--- src/rtl/alu_sequencer_if.sv ---
// Request/response and ALU-side signal bundle for alu_sequencer.
// slave = sequencer side, master = requester plus combinational ALU.
interface alu_sequencer_if;
  logic        start;
  logic [4:0]  opcode;
  logic [31:0] Ra;
  logic [31:0] Rb;
  logic        busy;
  logic        done;
  logic [63:0] Rc;
  logic        div_by_zero;
  logic        illegal_op;
  logic [4:0]  alu_opcode;
  logic [31:0] alu_a;
  logic [31:0] alu_b;
  logic [63:0] alu_rc;

  modport slave (
    input  start, opcode, Ra, Rb, alu_rc,
    output busy, done, Rc, div_by_zero, illegal_op, alu_opcode, alu_a, alu_b
  );

  modport master (
    output start, opcode, Ra, Rb, alu_rc,
    input  busy, done, Rc, div_by_zero, illegal_op, alu_opcode, alu_a, alu_b
  );
endinterface

--- src/rtl/alu_sequencer.sv ---
// Sequences single-cycle ALU ops and 32-step shift-add multiply / restoring
// divide through an external combinational 32-bit ALU.
module alu_sequencer #(
  parameter int unsigned MULDIV_EN = 1
) (
  input  logic          clock,
  input  logic          clear,
  alu_sequencer_if.slave bus
);

  localparam bit MD = (MULDIV_EN != 0);

  localparam logic [4:0] OP_ADD = 5'b00000;
  localparam logic [4:0] OP_SUB = 5'b00001;
  localparam logic [4:0] OP_AND = 5'b00010;
  localparam logic [4:0] OP_OR  = 5'b00011;
  localparam logic [4:0] OP_DIV = 5'b01100;
  localparam logic [4:0] OP_MUL = 5'b01101;
  localparam logic [4:0] OP_NOT = 5'b01111;

  typedef enum logic [2:0] {IDLE, EXEC, MUL, DIV, DONE} state_t;

  state_t      state_reg;
  logic [4:0]  opcode_reg;
  logic [31:0] a_reg;
  logic [31:0] b_reg;
  logic [4:0]  count_reg;
  logic        drain_reg;
  // hi/lo during MUL, rem/quo during DIV
  logic [31:0] hi_reg;
  logic [31:0] lo_reg;
  logic        busy_reg;
  logic        done_reg;
  logic        dz_reg;
  logic        ill_reg;
  logic [63:0] rc_reg;

  function automatic logic is_alu_op(input logic [4:0] op);
    return (op == OP_ADD) || (op == OP_SUB) || (op == OP_AND) ||
           (op == OP_OR)  || (op == OP_NOT);
  endfunction

  logic        start_mul;
  logic        start_div;
  assign start_mul = MD && (bus.opcode == OP_MUL);
  assign start_div = MD && (bus.opcode == OP_DIV) && (bus.Rb != 32'd0);

  // A captured Div only reaches EXEC when its divisor was zero.
  logic        exec_div_zero;
  logic        exec_illegal;
  assign exec_div_zero = MD && (opcode_reg == OP_DIV);
  assign exec_illegal  = !is_alu_op(opcode_reg) && !exec_div_zero;

  logic [31:0] alu_sum;
  logic        unused_alu_hi;
  assign alu_sum       = bus.alu_rc[31:0];
  assign unused_alu_hi = ^bus.alu_rc[63:32];

  // ALU drive is a decode of registered state only.
  logic [4:0]  alu_op_drv;
  logic [31:0] alu_a_drv;
  logic [31:0] alu_b_drv;
  logic [32:0] div_t;
  assign div_t = {hi_reg, lo_reg[31]};

  always_comb begin
    alu_op_drv = OP_ADD;
    alu_a_drv  = 32'd0;
    alu_b_drv  = 32'd0;
    case (state_reg)
      EXEC: begin
        alu_op_drv = opcode_reg;
        alu_a_drv  = a_reg;
        alu_b_drv  = b_reg;
      end
      MUL: begin
        alu_op_drv = OP_ADD;
        alu_a_drv  = hi_reg;
        alu_b_drv  = a_reg;
      end
      DIV: begin
        alu_op_drv = OP_SUB;
        alu_a_drv  = div_t[31:0];
        alu_b_drv  = b_reg;
      end
      default: ;
    endcase
  end

  // Shift-add step; carry recovered from the 32-bit sum's sign bits.
  logic        mul_carry;
  logic [31:0] mul_hi_next;
  logic [31:0] mul_lo_next;

  always_comb begin
    mul_carry = (hi_reg[31] & a_reg[31]) |
                ((hi_reg[31] | a_reg[31]) & ~alu_sum[31]);
    if (lo_reg[0]) begin
      mul_hi_next = {mul_carry, alu_sum[31:1]};
      mul_lo_next = {alu_sum[0], lo_reg[31:1]};
    end else begin
      mul_hi_next = {1'b0, hi_reg[31:1]};
      mul_lo_next = {hi_reg[0], lo_reg[31:1]};
    end
  end

  // Restoring step; ge means the shifted remainder covers the divisor.
  logic        div_ge;
  logic [31:0] div_rem_next;
  logic [31:0] div_quo_next;

  always_comb begin
    div_ge = div_t[32] |
             (div_t[31] & ~b_reg[31]) |
             (~(div_t[31] ^ b_reg[31]) & ~alu_sum[31]);
    div_rem_next = div_ge ? alu_sum : div_t[31:0];
    div_quo_next = {lo_reg[30:0], div_ge};
  end

  always_ff @(posedge clock or negedge clear) begin
    if (!clear) begin
      state_reg  <= IDLE;
      opcode_reg <= 5'd0;
      a_reg      <= 32'd0;
      b_reg      <= 32'd0;
      count_reg  <= 5'd0;
      drain_reg  <= 1'b0;
      hi_reg     <= 32'd0;
      lo_reg     <= 32'd0;
      busy_reg   <= 1'b0;
      done_reg   <= 1'b0;
      dz_reg     <= 1'b0;
      ill_reg    <= 1'b0;
      rc_reg     <= 64'd0;
    end else begin
      case (state_reg)
        IDLE: begin
          if (bus.start) begin
            opcode_reg <= bus.opcode;
            a_reg      <= bus.Ra;
            b_reg      <= bus.Rb;
            busy_reg   <= 1'b1;
            count_reg  <= 5'd0;
            drain_reg  <= 1'b0;
            hi_reg     <= 32'd0;
            if (start_mul) begin
              lo_reg    <= bus.Rb;
              state_reg <= MUL;
            end else if (start_div) begin
              lo_reg    <= bus.Ra;
              state_reg <= DIV;
            end else begin
              state_reg <= EXEC;
            end
          end
        end

        EXEC: begin
          if (exec_illegal) begin
            rc_reg  <= 64'd0;
            ill_reg <= 1'b1;
          end else if (exec_div_zero) begin
            rc_reg <= {a_reg, 32'hFFFF_FFFF};
            dz_reg <= 1'b1;
          end else begin
            rc_reg <= {32'd0, alu_sum};
          end
          done_reg  <= 1'b1;
          state_reg <= DONE;
        end

        MUL: begin
          // One extra cycle after the last step publishes the product.
          if (drain_reg) begin
            rc_reg    <= {hi_reg, lo_reg};
            done_reg  <= 1'b1;
            state_reg <= DONE;
          end else begin
            hi_reg    <= mul_hi_next;
            lo_reg    <= mul_lo_next;
            count_reg <= count_reg + 5'd1;
            if (count_reg == 5'd31) drain_reg <= 1'b1;
          end
        end

        DIV: begin
          if (drain_reg) begin
            rc_reg    <= {hi_reg, lo_reg};
            done_reg  <= 1'b1;
            state_reg <= DONE;
          end else begin
            hi_reg    <= div_rem_next;
            lo_reg    <= div_quo_next;
            count_reg <= count_reg + 5'd1;
            if (count_reg == 5'd31) drain_reg <= 1'b1;
          end
        end

        DONE: begin
          done_reg  <= 1'b0;
          dz_reg    <= 1'b0;
          ill_reg   <= 1'b0;
          busy_reg  <= 1'b0;
          drain_reg <= 1'b0;
          state_reg <= IDLE;
        end

        default: state_reg <= IDLE;
      endcase
    end
  end

  assign bus.busy        = busy_reg;
  assign bus.done        = done_reg;
  assign bus.Rc          = rc_reg;
  assign bus.div_by_zero = dz_reg;
  assign bus.illegal_op  = ill_reg;
  assign bus.alu_opcode  = alu_op_drv;
  assign bus.alu_a       = alu_a_drv;
  assign bus.alu_b       = alu_b_drv;

endmodule

--- src/flat_wrapper.sv ---
// flat-port wrapper written by rule: the top's interface ports become plain ports
module alu_sequencer_flat 
#(
  parameter int unsigned MULDIV_EN = 1
)
  (clock, clear, bus_start, bus_opcode, bus_Ra, bus_Rb, bus_alu_rc, bus_busy, bus_done, bus_Rc, bus_div_by_zero, bus_illegal_op, bus_alu_opcode, bus_alu_a, bus_alu_b);
  alu_sequencer_if bus_i ();
  input  logic clock;
  input  logic clear;
  input wire logic [$bits(bus_i.start)-1:0] bus_start;
  input wire logic [$bits(bus_i.opcode)-1:0] bus_opcode;
  input wire logic [$bits(bus_i.Ra)-1:0] bus_Ra;
  input wire logic [$bits(bus_i.Rb)-1:0] bus_Rb;
  input wire logic [$bits(bus_i.alu_rc)-1:0] bus_alu_rc;
  output wire logic [$bits(bus_i.busy)-1:0] bus_busy;
  output wire logic [$bits(bus_i.done)-1:0] bus_done;
  output wire logic [$bits(bus_i.Rc)-1:0] bus_Rc;
  output wire logic [$bits(bus_i.div_by_zero)-1:0] bus_div_by_zero;
  output wire logic [$bits(bus_i.illegal_op)-1:0] bus_illegal_op;
  output wire logic [$bits(bus_i.alu_opcode)-1:0] bus_alu_opcode;
  output wire logic [$bits(bus_i.alu_a)-1:0] bus_alu_a;
  output wire logic [$bits(bus_i.alu_b)-1:0] bus_alu_b;
  assign bus_i.start = bus_start;
  assign bus_i.opcode = bus_opcode;
  assign bus_i.Ra = bus_Ra;
  assign bus_i.Rb = bus_Rb;
  assign bus_i.alu_rc = bus_alu_rc;
  assign bus_busy = bus_i.busy;
  assign bus_done = bus_i.done;
  assign bus_Rc = bus_i.Rc;
  assign bus_div_by_zero = bus_i.div_by_zero;
  assign bus_illegal_op = bus_i.illegal_op;
  assign bus_alu_opcode = bus_i.alu_opcode;
  assign bus_alu_a = bus_i.alu_a;
  assign bus_alu_b = bus_i.alu_b;
  alu_sequencer #(.MULDIV_EN(MULDIV_EN)) u_core (.clock(clock), .clear(clear), .bus(bus_i));
endmodule
--- config.mk ---
export PLATFORM = ihp-sg13g2
export DESIGN_NAME = alu_sequencer_flat
export DESIGN_NICKNAME = d
export VERILOG_FILES = /design/src/rtl/alu_sequencer_if.sv /design/src/rtl/alu_sequencer.sv /design/src/flat_wrapper.sv
export SDC_FILE = /design/constraint.sdc
export NUM_CORES = 1
export LEC_CHECK = 0
export CELL_PAD_IN_SITES_DETAIL_PLACEMENT = 2
export CELL_PAD_IN_SITES_GLOBAL_PLACEMENT = 2
export CORE_MARGIN = 22
export CORE_UTILIZATION = 42
export CTS_CLUSTER_DIAMETER = 50
export DETAILED_ROUTE_END_ITERATION = 16
export DONT_BUFFER_PORTS = 1
export GPL_TIMING_DRIVEN = 0
export PLACE_DENSITY_LB_ADDON = 0.1
export SYNTH_ARGS = -nofsm -noshare
export SYNTH_HDL_FRONTEND = slang
export SYNTH_SLANG_ARGS = --single-unit
--- constraint.sdc ---
create_clock -name clock -period 1.8 [get_ports clock]
set_input_delay 0.36 -clock clock [delete_from_list [all_inputs] [get_ports clock]]
set_output_delay 0.36 -clock clock [all_outputs]
set_load 0.01 [all_outputs]
Yosys cells after proc, flatten, opt, wreduce, memory -nomap -nowiden
Index checks and enable logic that the tools add are counted.
{"block": "totals", "reg_bits": 210, "latchBits": 0, "ramBits": 0, "rom_bits": 0, "inputBits": 136, "out_inout_bits": 137, "wordCells": 119, "mem_count": 0}
{"block": "op_classes", "n_addsub": 1, "n_mul": 0, "div": 0, "n_lt_le_gt_ge": 0, "n_eq_ne": 21, "shifts": 0, "n_mux": 41, "bitwise_logic": 12, "n_reduce_logical": 31}
{"operator": "two-way mux 32 bit", "n": 11}
{"operator": "one-hot mux 32 bit (3 select lines)", "n": 3}
{"operator": "two-way mux 64 bit", "n": 3}
{"operator": "one-hot mux 64 bit (2 select lines)", "n": 1}
{"operator": "one-hot mux 32 bit (2 select lines)", "n": 1}
{"operator": "nonzero test 32 bit", "n": 1}
{"operator": "== test 5 x 4 -> 1 bit, second input constant", "n": 4}
{"operator": "one-hot mux 5 bit (2 select lines)", "n": 2}
{"operator": "AND reduction 2 bit", "n": 7}
{"operator": "== test 5 x 2 -> 1 bit, second input constant", "n": 2}
{"operator": "two-way mux 5 bit", "n": 2}
{"operator": "inequality test 2 bit, second input constant", "n": 5}
{"operator": "two-way mux 3 bit", "n": 3}
{"operator": "one-hot mux 3 bit (3 select lines)", "n": 1}
{"operator": "nonzero test 3 bit", "n": 3}
{"operator": "two-way mux 1 bit", "n": 8}
{"operator": "nonzero test 2 bit", "n": 4}
{"operator": "== test 3 x 2 -> 1 bit, second input constant", "n": 2}
{"operator": "inequality test 2 x 1 -> 1 bit, second input constant", "n": 3}
{"operator": "one-hot mux 1 bit (2 select lines)", "n": 3}
{"operator": "one-hot mux 1 bit (3 select lines)", "n": 2}
{"operator": "AND reduction 3 bit", "n": 2}
{"operator": "adder 5 x 1 -> 5 bit, second input constant", "n": 1}
{"operator": "== test 5 x 1 -> 1 bit, second input constant", "n": 1}
{"operator": "other kinds (17)", "n": 31}

Depth between registers and ports, before layout
Gate-level depths: netlist of the first run.
{"block": "depth", "depth_word": 9, "ltp_mapped": 10, "depth_no_buf": 5}

Worst setup path before layout of the first run
Ideal clock, no wire load.
{"block": "synth_timing", "kind": "input -> register", "startpoint": "input bus_opcode[3]", "endpoint": "register u_core.lo_reg[31]", "arrival_ns": 1.254, "slack_ns": 0.424, "path_stages": 7, "n_path_buf": 2, "cell_sequence": "nor2b_1 -> nand4_1 -> buf_1 -> buf_1 -> mux2_1 -> mux2_1 -> mux2_1"}
{"block": "synth_between", "elab_chain_cells": 4}
{"item": "from (decl)", "line_no": "flat_wrapper.sv:11", "source": "input wire logic [$bits(bus_i.opcode)-1:0] bus_opcode;"}
{"item": "== test 5 x 4 -> 1 bit, on equally long branches", "line_no": "alu_sequencer.sv:45, alu_sequencer.sv:46"}
{"item": "two-way mux 32 bit / logical AND 1 bit (equally long branches)", "line_no": "alu_sequencer.sv:146, alu_sequencer.sv:46"}
{"item": "two-way mux 32 bit / inequality test 3 x 1 -> 1 bit (equally long branches)"}
{"item": "one-hot mux 32 bit (3 select lines) / AND reduction 5 bit (equally long branches)"}
{"item": "to (signal assigned)", "line_no": "alu_sequencer.sv:147", "source": "lo_reg <= bus.Rb;"}
{"item": "to (signal assigned)", "line_no": "alu_sequencer.sv:150", "source": "lo_reg <= bus.Ra;"}
{"item": "to (signal assigned)", "line_no": "alu_sequencer.sv:180", "source": "lo_reg <= mul_lo_next;"}
{"item": "to (decl)", "line_no": "alu_sequencer.sv:31", "source": "logic [31:0] lo_reg;"}
Several ways; a longest one is shown, not always the timed one. The select of a mux whose other input is x is not followed.
A chain may end at the register's enable or synchronous reset.

Final worst setup path of the first run
{"block": "layout_timing", "startpoint": "register u_core.state_reg[2]", "endpoint": "output bus_alu_b[3]"}
{"block": "layout_between", "elab_chain_cells": 3}
{"item": "from (decl)", "line_no": "alu_sequencer.sv:23", "source": "state_t state_reg;"}
{"item": "from (signal assigned)", "line_no": "alu_sequencer.sv:122", "source": "state_reg <= IDLE;"}
{"item": "from (signal assigned)", "line_no": "alu_sequencer.sv:148", "source": "state_reg <= MUL;"}
{"item": "from (signal assigned)", "line_no": "alu_sequencer.sv:151", "source": "state_reg <= DIV;"}
{"item": "== test 3 x 1 -> 1 bit / == test 3 x 2 -> 1 bit (equally long branches)", "line_no": "alu_sequencer.sv:70", "source": "case (state_reg)"}
{"item": "OR reduction 2 bit (no source line)"}
{"item": "one-hot mux 32 bit (2 select lines) *", "line_no": "alu_sequencer.sv:70"}
{"item": "to (decl)", "line_no": "flat_wrapper.sv:22", "source": "output wire logic [$bits(bus_i.alu_b)-1:0] bus_alu_b;"}
Every way passes the cells marked *; elsewhere a longest branch is shown, timed or not.

==> results, run 1 <==
- For this run, the detailed router's first-pass iteration total came to 5.
- The final critical delay including setup and external delays is about 1.7 ns.
- The final max-slew violation count is 0.
- The number of fill cells is approximately 3,300.
- Of all nets on the critical path, the largest fanout is 8.
- The floorplan has 62 rows.
- The die height is 279.6 um.
- The source-to-sink clock delay at the later pin of the worst-skew pair is about 0.33 ns.
- The cell count after placement is 1,531.
- The largest voltage drop on the vdd net is 11.70 mV.
- Power comes to 26.81 mW.
- The synthesized netlist occupies a cell area of 23,320 um^2.
- The number of global-route vias before repair is 12,420.
- The clock buffer count from CTS is 51.
- The data arrival time of the critical path is 1.37 ns.
- The footprint of the flip-flops and latches is 10,290 um^2.
- The final setup skew is slightly below 0.01 ns.
- Of the available clock period, the critical path in the final layout requires a little over nine tenths.
- The final wirelength is slightly above 80,000 um.
- Before CTS, the worst setup slack after placement is -0.7185 ns.
- The max-fanout violation count is 0.
- For this configuration, the core starts out at a cell density of 42.30%.
- The detailed router put a total of around 42,000 um of wire on Metal2.
- The first-pass GRT wire length is 113,700 um.
- The most frequent cell after synthesis is sg13g2_mux2_1.
- The cell area after layout is 28,870 um^2.
- The share of the Yosys chip area taken by registers is 44.12%.
- The number of clock sinks seen by CTS is 210.
- The share of final-layout standard cells stronger than drive strength 1 is 15.83%.
- The leakage power is 1849 nW.
- The clock tree from TritonCTS is done.
- The startpoint type of the worst setup path is a flip-flop.
- In this run the clock root is driven by a sg13g2_buf_8.
- The delay contributed by the slowest stage of the critical path is around 0.18 ns.
- For this run, the number of Yosys warnings is 1.
- Pin placement for this block handled 273 I/O pins.
- The total overflow reported by the global router is 0.
- The design received a total of 0 well taps at floorplan.
- The commonest cells after synthesis are sg13g2_mux2_1, sg13g2_dfrbpq_1, sg13g2_buf_1, sg13g2_o21ai_1.
- The critical path is of the reg -> out type.
- The critical path goes through buf_8 > buf_16 > buf_16 > inv_8 > nand2_2 > nor2_2 > buf_8 > buf_16 > buf_16 > a22oi_1 > inv_2.
- The post-detailed-route via-to-cell ratio is ~7.
- The global-route usage over all layers is 13.42%.
- Setup repair after global routing could not meet its margin everywhere.
- The area growth from synthesis to layout is 23.83%.
- The die extent in x is 279.6 um.
- The path class of the tightest hold or removal check is in -> async.
- Detailed placement finished with a half-perimeter wire length of 63,430 um.
- Counting every net in the synthesized netlist gives 1,549.
- The number of standard cells in the final layout excluding fillers is 1,649.
- The final weighted congestion of routability-driven global placement is 0.5592.
- After detailed routing, the average wire length per cell comes to 49.56 um.
- The Metal4 routed wirelength is 2500 um.
- The routed length on Metal3 is ~38,000 um.
- Summed over its instances, the top area cell type makes up 44.12% of the synthesized netlist area.
- The most used flip-flop cell after synthesis is sg13g2_dfrbpq_1.
- After the last flow step, the layout net total stands at between 1,500 and 2,000.
- The maximum buffer depth of the clock tree is 3.
- STA classifies the critical path endpoint as an output pin.
- For this run, the top clock speed supported by timing is 577.9 MHz.
- The areal power density over the cells is 928.5 nW/um^2.
- Summing all placed instances gives a cell area of 24,180 um^2.
- The tool flagged a number of max-cap violations equal to 0.
- The initial antenna violation count was 0.
- The first-iteration detailed-routing DRC count is 731.
- The slowest stage cell on the critical path is sg13g2_dfrbpq_1.
- The number of flip-flops in the largest register is 64.
- In this run the mean area of a mapped cell was 16.50 um^2.
- The worst-margin pin slew is 0.3837 ns.
- The final hold violation count is 0.
- The clock transition at the registers of the reported paths is about 0.03 ns.
- In this run, synthesis produced a sequential element count of between 200 and 250.
- By instance count, the cell type seen most on the critical path is sg13g2_buf_16.
- The CTS H-tree depth is 3.
- The run finished with clean final reports.
- The area enclosed by the die boundary is 78,190 um^2.
- The maximum number of pins on one net before global-route repair is ~210.
- Data on the critical path is required at its endpoint by ~1.4 ns.
- In the final layout, the multi-input gates occupy ~11,000 um^2.
- Setup violations remaining at the end of the flow were counted as 0.
- After floorplanning, the core was sized to cover approximately 55,000 um^2.
- The hold slack is 0.1536 ns.
- 0 antenna diodes ended up in the layout.
- The number of nets with antenna violations after detailed routing is 0.
- For this block, the via count after detailed routing is around 12,000.
- After synthesis, the netlist uses 26 different library cells.
- Setup slack on the critical path of the routed design comes to 0.06973 ns.
- Counting every instance in the synthesized netlist gives 1,413.
- In the routed design, unresolved DRC markers number 0.
- Measured against its own limit, the worst slew margin works out to a little over four fifths.
- The quantity of I/O buffers inserted on ports is 0.
- In the post-synthesis netlist, the biggest area contributors are sg13g2_dfrbpq_1, sg13g2_mux2_1, sg13g2_a22oi_1, sg13g2_o21ai_1, sg13g2_nand3_1.
- The post-synthesis cell type with the largest combined area is sg13g2_dfrbpq_1.
- In this run the top signal layer used is Metal5.
==> cell families after synthesis <==
group	share of synthesized area, %
xor+xnor	0.06226
simple gates	14.02
compound gates	14.04
buf+inv	7.914
mux	19.84
flops	44.12
==> where the power goes <==
group	internal, mW	switching (mW)
sequential	9.01	1.50
clock	5.03	2.07
combinational	4.31	4.89
total	18.3	8.47
==> cell type report <==
| cell class | count | area share [%] |
|---|---|---|
| Clock buffer | 72 | 9.803 |
| Sequential cell | 210 | 35.63 |
| Buffer | 162 | 6.573 |
| Inverter | 78 | 1.640 |
| Clock inverter | 17 | 0.4461 |
| Timing Repair Buffer | 148 | 6.215 |
| Multi-Input combinational cell | 962 | 39.69 |
==> routing by layer <==
metal   vias to the layer above  track usage (%)
Metal1                     5559                -
Metal4                        2           0.4625
Metal5                        -                0
Metal3                      283            21.93
Metal2                     5905            32.40
==> worst max-delay path: cells and delay by family, from the launching register on <==
family / cells / cell delay, ns
AND/OR/NAND/NOR: 2 / 0.15
buffers and inverters: 8 / 0.59
AO/OA/AOI/OAI: 1 / 0.14
flip-flops: 1 / 0.18
==> metrics by stage <==
step,TNS [ns],utilization (%)
global placement,-1.547,42.30
CTS,-0.01724,51.42
detailed placement,-55.47,43.86
floorplan,0,-
global route,-0.07837,52.38
finish,0,52.38
==> timing repair <==
item | CTS | global route
resized for setup | 172 | 61
pin swaps | 7 | 6
setup buffers | 8 | 23
hold endpoints to repair | 0 | 0
hold buffers | 0 | 0
endpoints found under the setup margin | 171 | 160
==> path summary, 6_finish.rpt <==
| check | start | endpoint | slack [ns] | cells past startpoint |
|---|---|---|---|---|
| worst max-delay path | u_core.state_reg[2] | bus_alu_b[3] | 0.07 | 11 |
| worst min-delay path | clear | u_core.b_reg[26] | 0.15 | 0 |
| worst max register to register | u_core.opcode_reg[2] | u_core.bus.Rc[36] | 0.07 | 9 |
| worst min register to register | u_core.bus.Rc[38] | u_core.bus.Rc[38] | 0.31 | 2 |
| max in group asynchronous | clear | u_core.lo_reg[6] | 1.51 | 0 |
| min in group clock | bus_start | u_core.bus.busy | 0.16 | 2 |
==> cells in the final DEF (no fill, tap or decap), types with 3 or more instances in the layout <==
cell type          n
sg13g2_a21o_1     38
sg13g2_buf_1     197
sg13g2_inv_1      64
sg13g2_dfrbpq_1  210
sg13g2_and2_2      4
sg13g2_and2_1     66
sg13g2_buf_2      59
sg13g2_nand3_1   100
sg13g2_buf_8      39
sg13g2_a21oi_1    75
sg13g2_or2_1      33
sg13g2_inv_2      25
sg13g2_inv_4       5
sg13g2_nor3_2     32
sg13g2_nand4_1     3
sg13g2_nor2_1     69
sg13g2_nor2_2      3
sg13g2_nand2_1    47
sg13g2_nor2b_1     5
sg13g2_o21ai_1   111
sg13g2_a22oi_1   100
sg13g2_mux2_1    255
sg13g2_buf_16     77
sg13g2_nor4_1      8
sg13g2_buf_4      10
(Power assumes the default switching activity.)
==> inputs of run 2 (changes only) <==
--- a/config.mk
+++ b/config.mk
@@ -5,7 +5,7 @@
 export SDC_FILE = /design/constraint.sdc
 export NUM_CORES = 1
 export LEC_CHECK = 0
-export CELL_PAD_IN_SITES_DETAIL_PLACEMENT = 2
+export CELL_PAD_IN_SITES_DETAIL_PLACEMENT = 1
 export CELL_PAD_IN_SITES_GLOBAL_PLACEMENT = 2
 export CORE_MARGIN = 22
 export CORE_UTILIZATION = 42
==> results, run 2 (synthesized netlist as in run 1, its figures left out) <==
- Status: complete, no violations (unchanged).
- The most common cell after layout, fill and taps aside is sg13g2_mux2_1 (unchanged).
- The switching power total is 8.395 mW (was 8.467 mW).
- The first-iteration detailed-routing DRC count is 635 (was 731).
- The total number of vias is 11,670 (was 11,750).
- The CTS root buffer is sg13g2_buf_8 (unchanged).
- The post-detailed-route wirelength per cell was 47.04 um (was 49.56 um).
- The detailed placement HPWL came to 61,310 um (was 63,430 um).
- The number of iterations in the first detailed-routing pass is 4 (was 5).
- The final critical delay including setup and external delays was 1.755 ns (was 1.730 ns).
- The core area came to 55,120 um^2 (unchanged).
- Most used cells in the layout excluding fill and tap cells: sg13g2_mux2_1, sg13g2_buf_1, sg13g2_dfrbpq_1 (was sg13g2_mux2_1, sg13g2_dfrbpq_1, sg13g2_buf_1).
- The number of nets with antenna violations after detailed routing came to 0 (unchanged).
- The cell class contributing the biggest share of worst-path delay is buffers and inverters (unchanged).
- The number of fill cells came to 3,500 (was 3,276).
- The path type of the worst setup path is reg -> out (unchanged).
- The top fanout value on the critical path is 8 (unchanged).
- The total of endpoints with negative setup slack in the final report came to 0 (unchanged).
- The total of max-cap violations came to 0 (unchanged).
- The maximum number of pins on one net before global-route repair is 211 (unchanged).
- The die height is 279.6 um (unchanged).
- The number of buffers and inverters on the critical path is 9 (was 8).
- The share of total power in the clock network was 27.4% (was 26.5%).
- The share of final-layout standard cells stronger than drive strength 1 is 17.43% (was 15.83%).
- The clock buffer count from CTS is 52 (was 51).
- The switching share of power was 30.81% (was 31.58%).
- The cell repeated most along the worst path is sg13g2_buf_16 (unchanged).
- Cell breakdown of the critical path: buf_8 > buf_16 > buf_16 > buf_16 > buf_16 > buf_16 > buf_16 > buf_16 > buf_16 > a21oi_2 > nor3_2 (was buf_8 > buf_16 > buf_16 > inv_8 > nand2_2 > nor2_2 > buf_8 > buf_16 > buf_16 > a22oi_1 > inv_2).
- The placement-stage worst setup slack is -0.7392 ns (was -0.7185 ns).
- The source-to-sink clock delay at the later pin of the worst-skew pair came to 0.33 ns (about the same).
- The quantity of I/O buffers inserted on ports is 0 (unchanged).
- The data required time at the worst endpoint is 1.44 ns (about the same).
- The layout-stage area growth over the synthesis result was 26.17% (was 23.83%).
- The leakage power was 1708 nW (was 1849 nW).
- The net count of the finished layout is 1,763 (was 1,749).
- The final cycle utilization of the critical path came to 97.49% (was 96.13%).
- RSZ-0062 raised after global routing: yes (unchanged).
- The clock transition at the registers of the reported paths is 0.03 ns (about the same).
- The hold slack came to 0.1499 ns (was 0.1536 ns).
- The least setup slack across all paths after layout was 0.04517 ns (was 0.06973 ns).
- The total overflow reported by the global router was 0 (unchanged).
- The class of the tightest hold or removal check is in -> async (unchanged).
- The areal power density over the cells came to 926.2 nW/um^2 (was 928.5 nW/um^2).
- The initial antenna violation count is 0 (unchanged).
- The max-fanout violation count came to 0 (unchanged).
- The post-detailed-route via-to-cell ratio came to 7.016 (was 7.125).
- The final wirelength is 78,270 um (was 81,730 um).
- The timing-limited maximum frequency is 569.9 MHz (was 577.9 MHz).
- The global-route usage over all layers is 12.85% (was 13.42%).
- The largest voltage drop on the vdd net is 23.66 mV (was 11.70 mV).
- The delay contributed by the slowest stage of the critical path is 0.20 ns (was 0.18 ns).
- The internal portion of total power is 18.85 mW (was 18.34 mW).
- The worst-case headroom to the max-slew limit is 85.61% (was 84.70%).
- The CTS H-tree depth is 3 (unchanged).
- The area enclosed by the die boundary is 78,190 um^2 (unchanged).
- The total inserted antenna cells is 0 (unchanged).
- The final max-slew violation count is 0 (unchanged).
- The die extent in x is 279.6 um (unchanged).
- The power share of the sequential group came to 38.4% (was 39.2%).
- The final weighted congestion of routability-driven global placement is 0.5592 (unchanged).
- The number of global-route vias before repair came to 12,120 (was 12,420).
- The tap cell instance count came to 0 (unchanged).
- The starting density of the core came to 42.30% (unchanged).
- The data arrival time of the critical path is 1.39 ns (was 1.37 ns).
- The slowest stage cell on the critical path was sg13g2_nor3_2 (was sg13g2_dfrbpq_1).
- The share of power burned in combinational logic is 34.2% (was 34.3%).
- The count of boundary I/O pins was 273 (unchanged).
- The number of design rule violations left after detail routing came to 0 (unchanged).
- The final setup skew is 0.01076 ns (was 0.009820 ns).
- The worst-margin pin slew is 0.3607 ns (was 0.3837 ns).
- The internal reg-to-reg setup slack is 0.07 ns (about the same).
- The number of flip-flops in the largest register is 64 (unchanged).
- The type of element capturing the critical path is an output pin (unchanged).
- The startpoint type of the worst setup path is a flip-flop (unchanged).
- The clock tree from TritonCTS is done (unchanged).
- The number of rows in the core area is 62 (unchanged).
- The number of clock sinks seen by CTS came to 210 (unchanged).
- The maximum buffer depth of the clock tree is 3 (unchanged).
- The first-pass GRT wire length is 108,600 um (was 113,700 um).
- The final hold violation count is 0 (unchanged).
## run 2: cell count changes in the layout (fill, tap and decap cells not counted), moves of 2 or more
cell            previous run  this run
sg13g2_a21oi_1            75        64
sg13g2_a21oi_2             2        13
sg13g2_buf_1             197       211
sg13g2_buf_16             77        86
sg13g2_buf_2              59        50
sg13g2_buf_4              10        12
sg13g2_inv_1              64        48
sg13g2_inv_2              25        39
## run 2: repair_timing
| item | in CTS | in global routing |
|---|---|---|
| hold buffers | 0 | 0 |
| pin swaps | 5 | 13 |
| setup endpoints to repair | 169 | 165 |
| resized for setup | 194 | 74 |
| setup buffers | 10 | 34 |
## run 2: area by class of cell
class	instances	area, um^2	share of cell area, %
inverters	78	499.0	1.696
multi-input cells	962	11530	39.17
repair buffers	160	2003	6.809
flip-flops and latches	210	10290	34.97
plain buffers	163	1967	6.685
clock inverters	16	128.8	0.4379
clock buffers	75	3010	10.23
## run 2: final timing paths
| check | start | end | cells past startpoint |
|---|---|---|---|
| min in group clock | bus_Ra[9] | u_core.a_reg[9] | 1 |
| min | clear | u_core.b_reg[30] | 0 |
| max | u_core.state_reg[0] | bus_alu_a[21] | 11 |
| min reg2reg | u_core.count_reg[3] | u_core.count_reg[3] | 1 |
| max in group asynchronous | clear | u_core.hi_reg[3] | 0 |
| max reg2reg | u_core.lo_reg[0] | u_core.hi_reg[18] | 9 |
## run 2: routing by layer
layer | track usage, % | share of wire, % | up-vias | routed length, um
Metal5 | 0 | 0.0064 | - | 5
Metal4 | 0.7355 | 3.1 | 4 | 2423
Metal3 | 21.20 | 47 | 262 | 36510
Metal2 | 30.47 | 50 | 5814 | 39330
Metal1 | - | - | 5594 | -
## run 2: through the flow
| step | TNS (ns) | utilization (%) | instances | power [mW] | instance area [um^2] |
|---|---|---|---|---|---|
| 6_report | 0 | 53.37 | 1664 | 27.25 | 29420 |
| 5_1_grt | -0.9216 | 53.37 | 1664 | 28.37 | 29420 |
| 4_1_cts | -0.7694 | 52.17 | 1632 | 26.80 | 28750 |
| 2_1_floorplan | 0 | - | 1413 | 15.07 | 23320 |
| 3_3_place_gp | -1.547 | 42.30 | 1413 | 17.58 | 23320 |
| 3_5_place_dp | -56.14 | 43.86 | 1531 | 18.27 | 24180 |
## run 2: power groups by stage
stage	Clock, mW	Combinational, mW	Sequential [mW]
finish	7.47	9.31	10.5
CTS	7.46	8.81	10.5
global placement	0	7.05	10.5
floorplan	0	5.34	9.74
detailed placement	0	7.70	10.6
global route	7.68	9.97	10.7
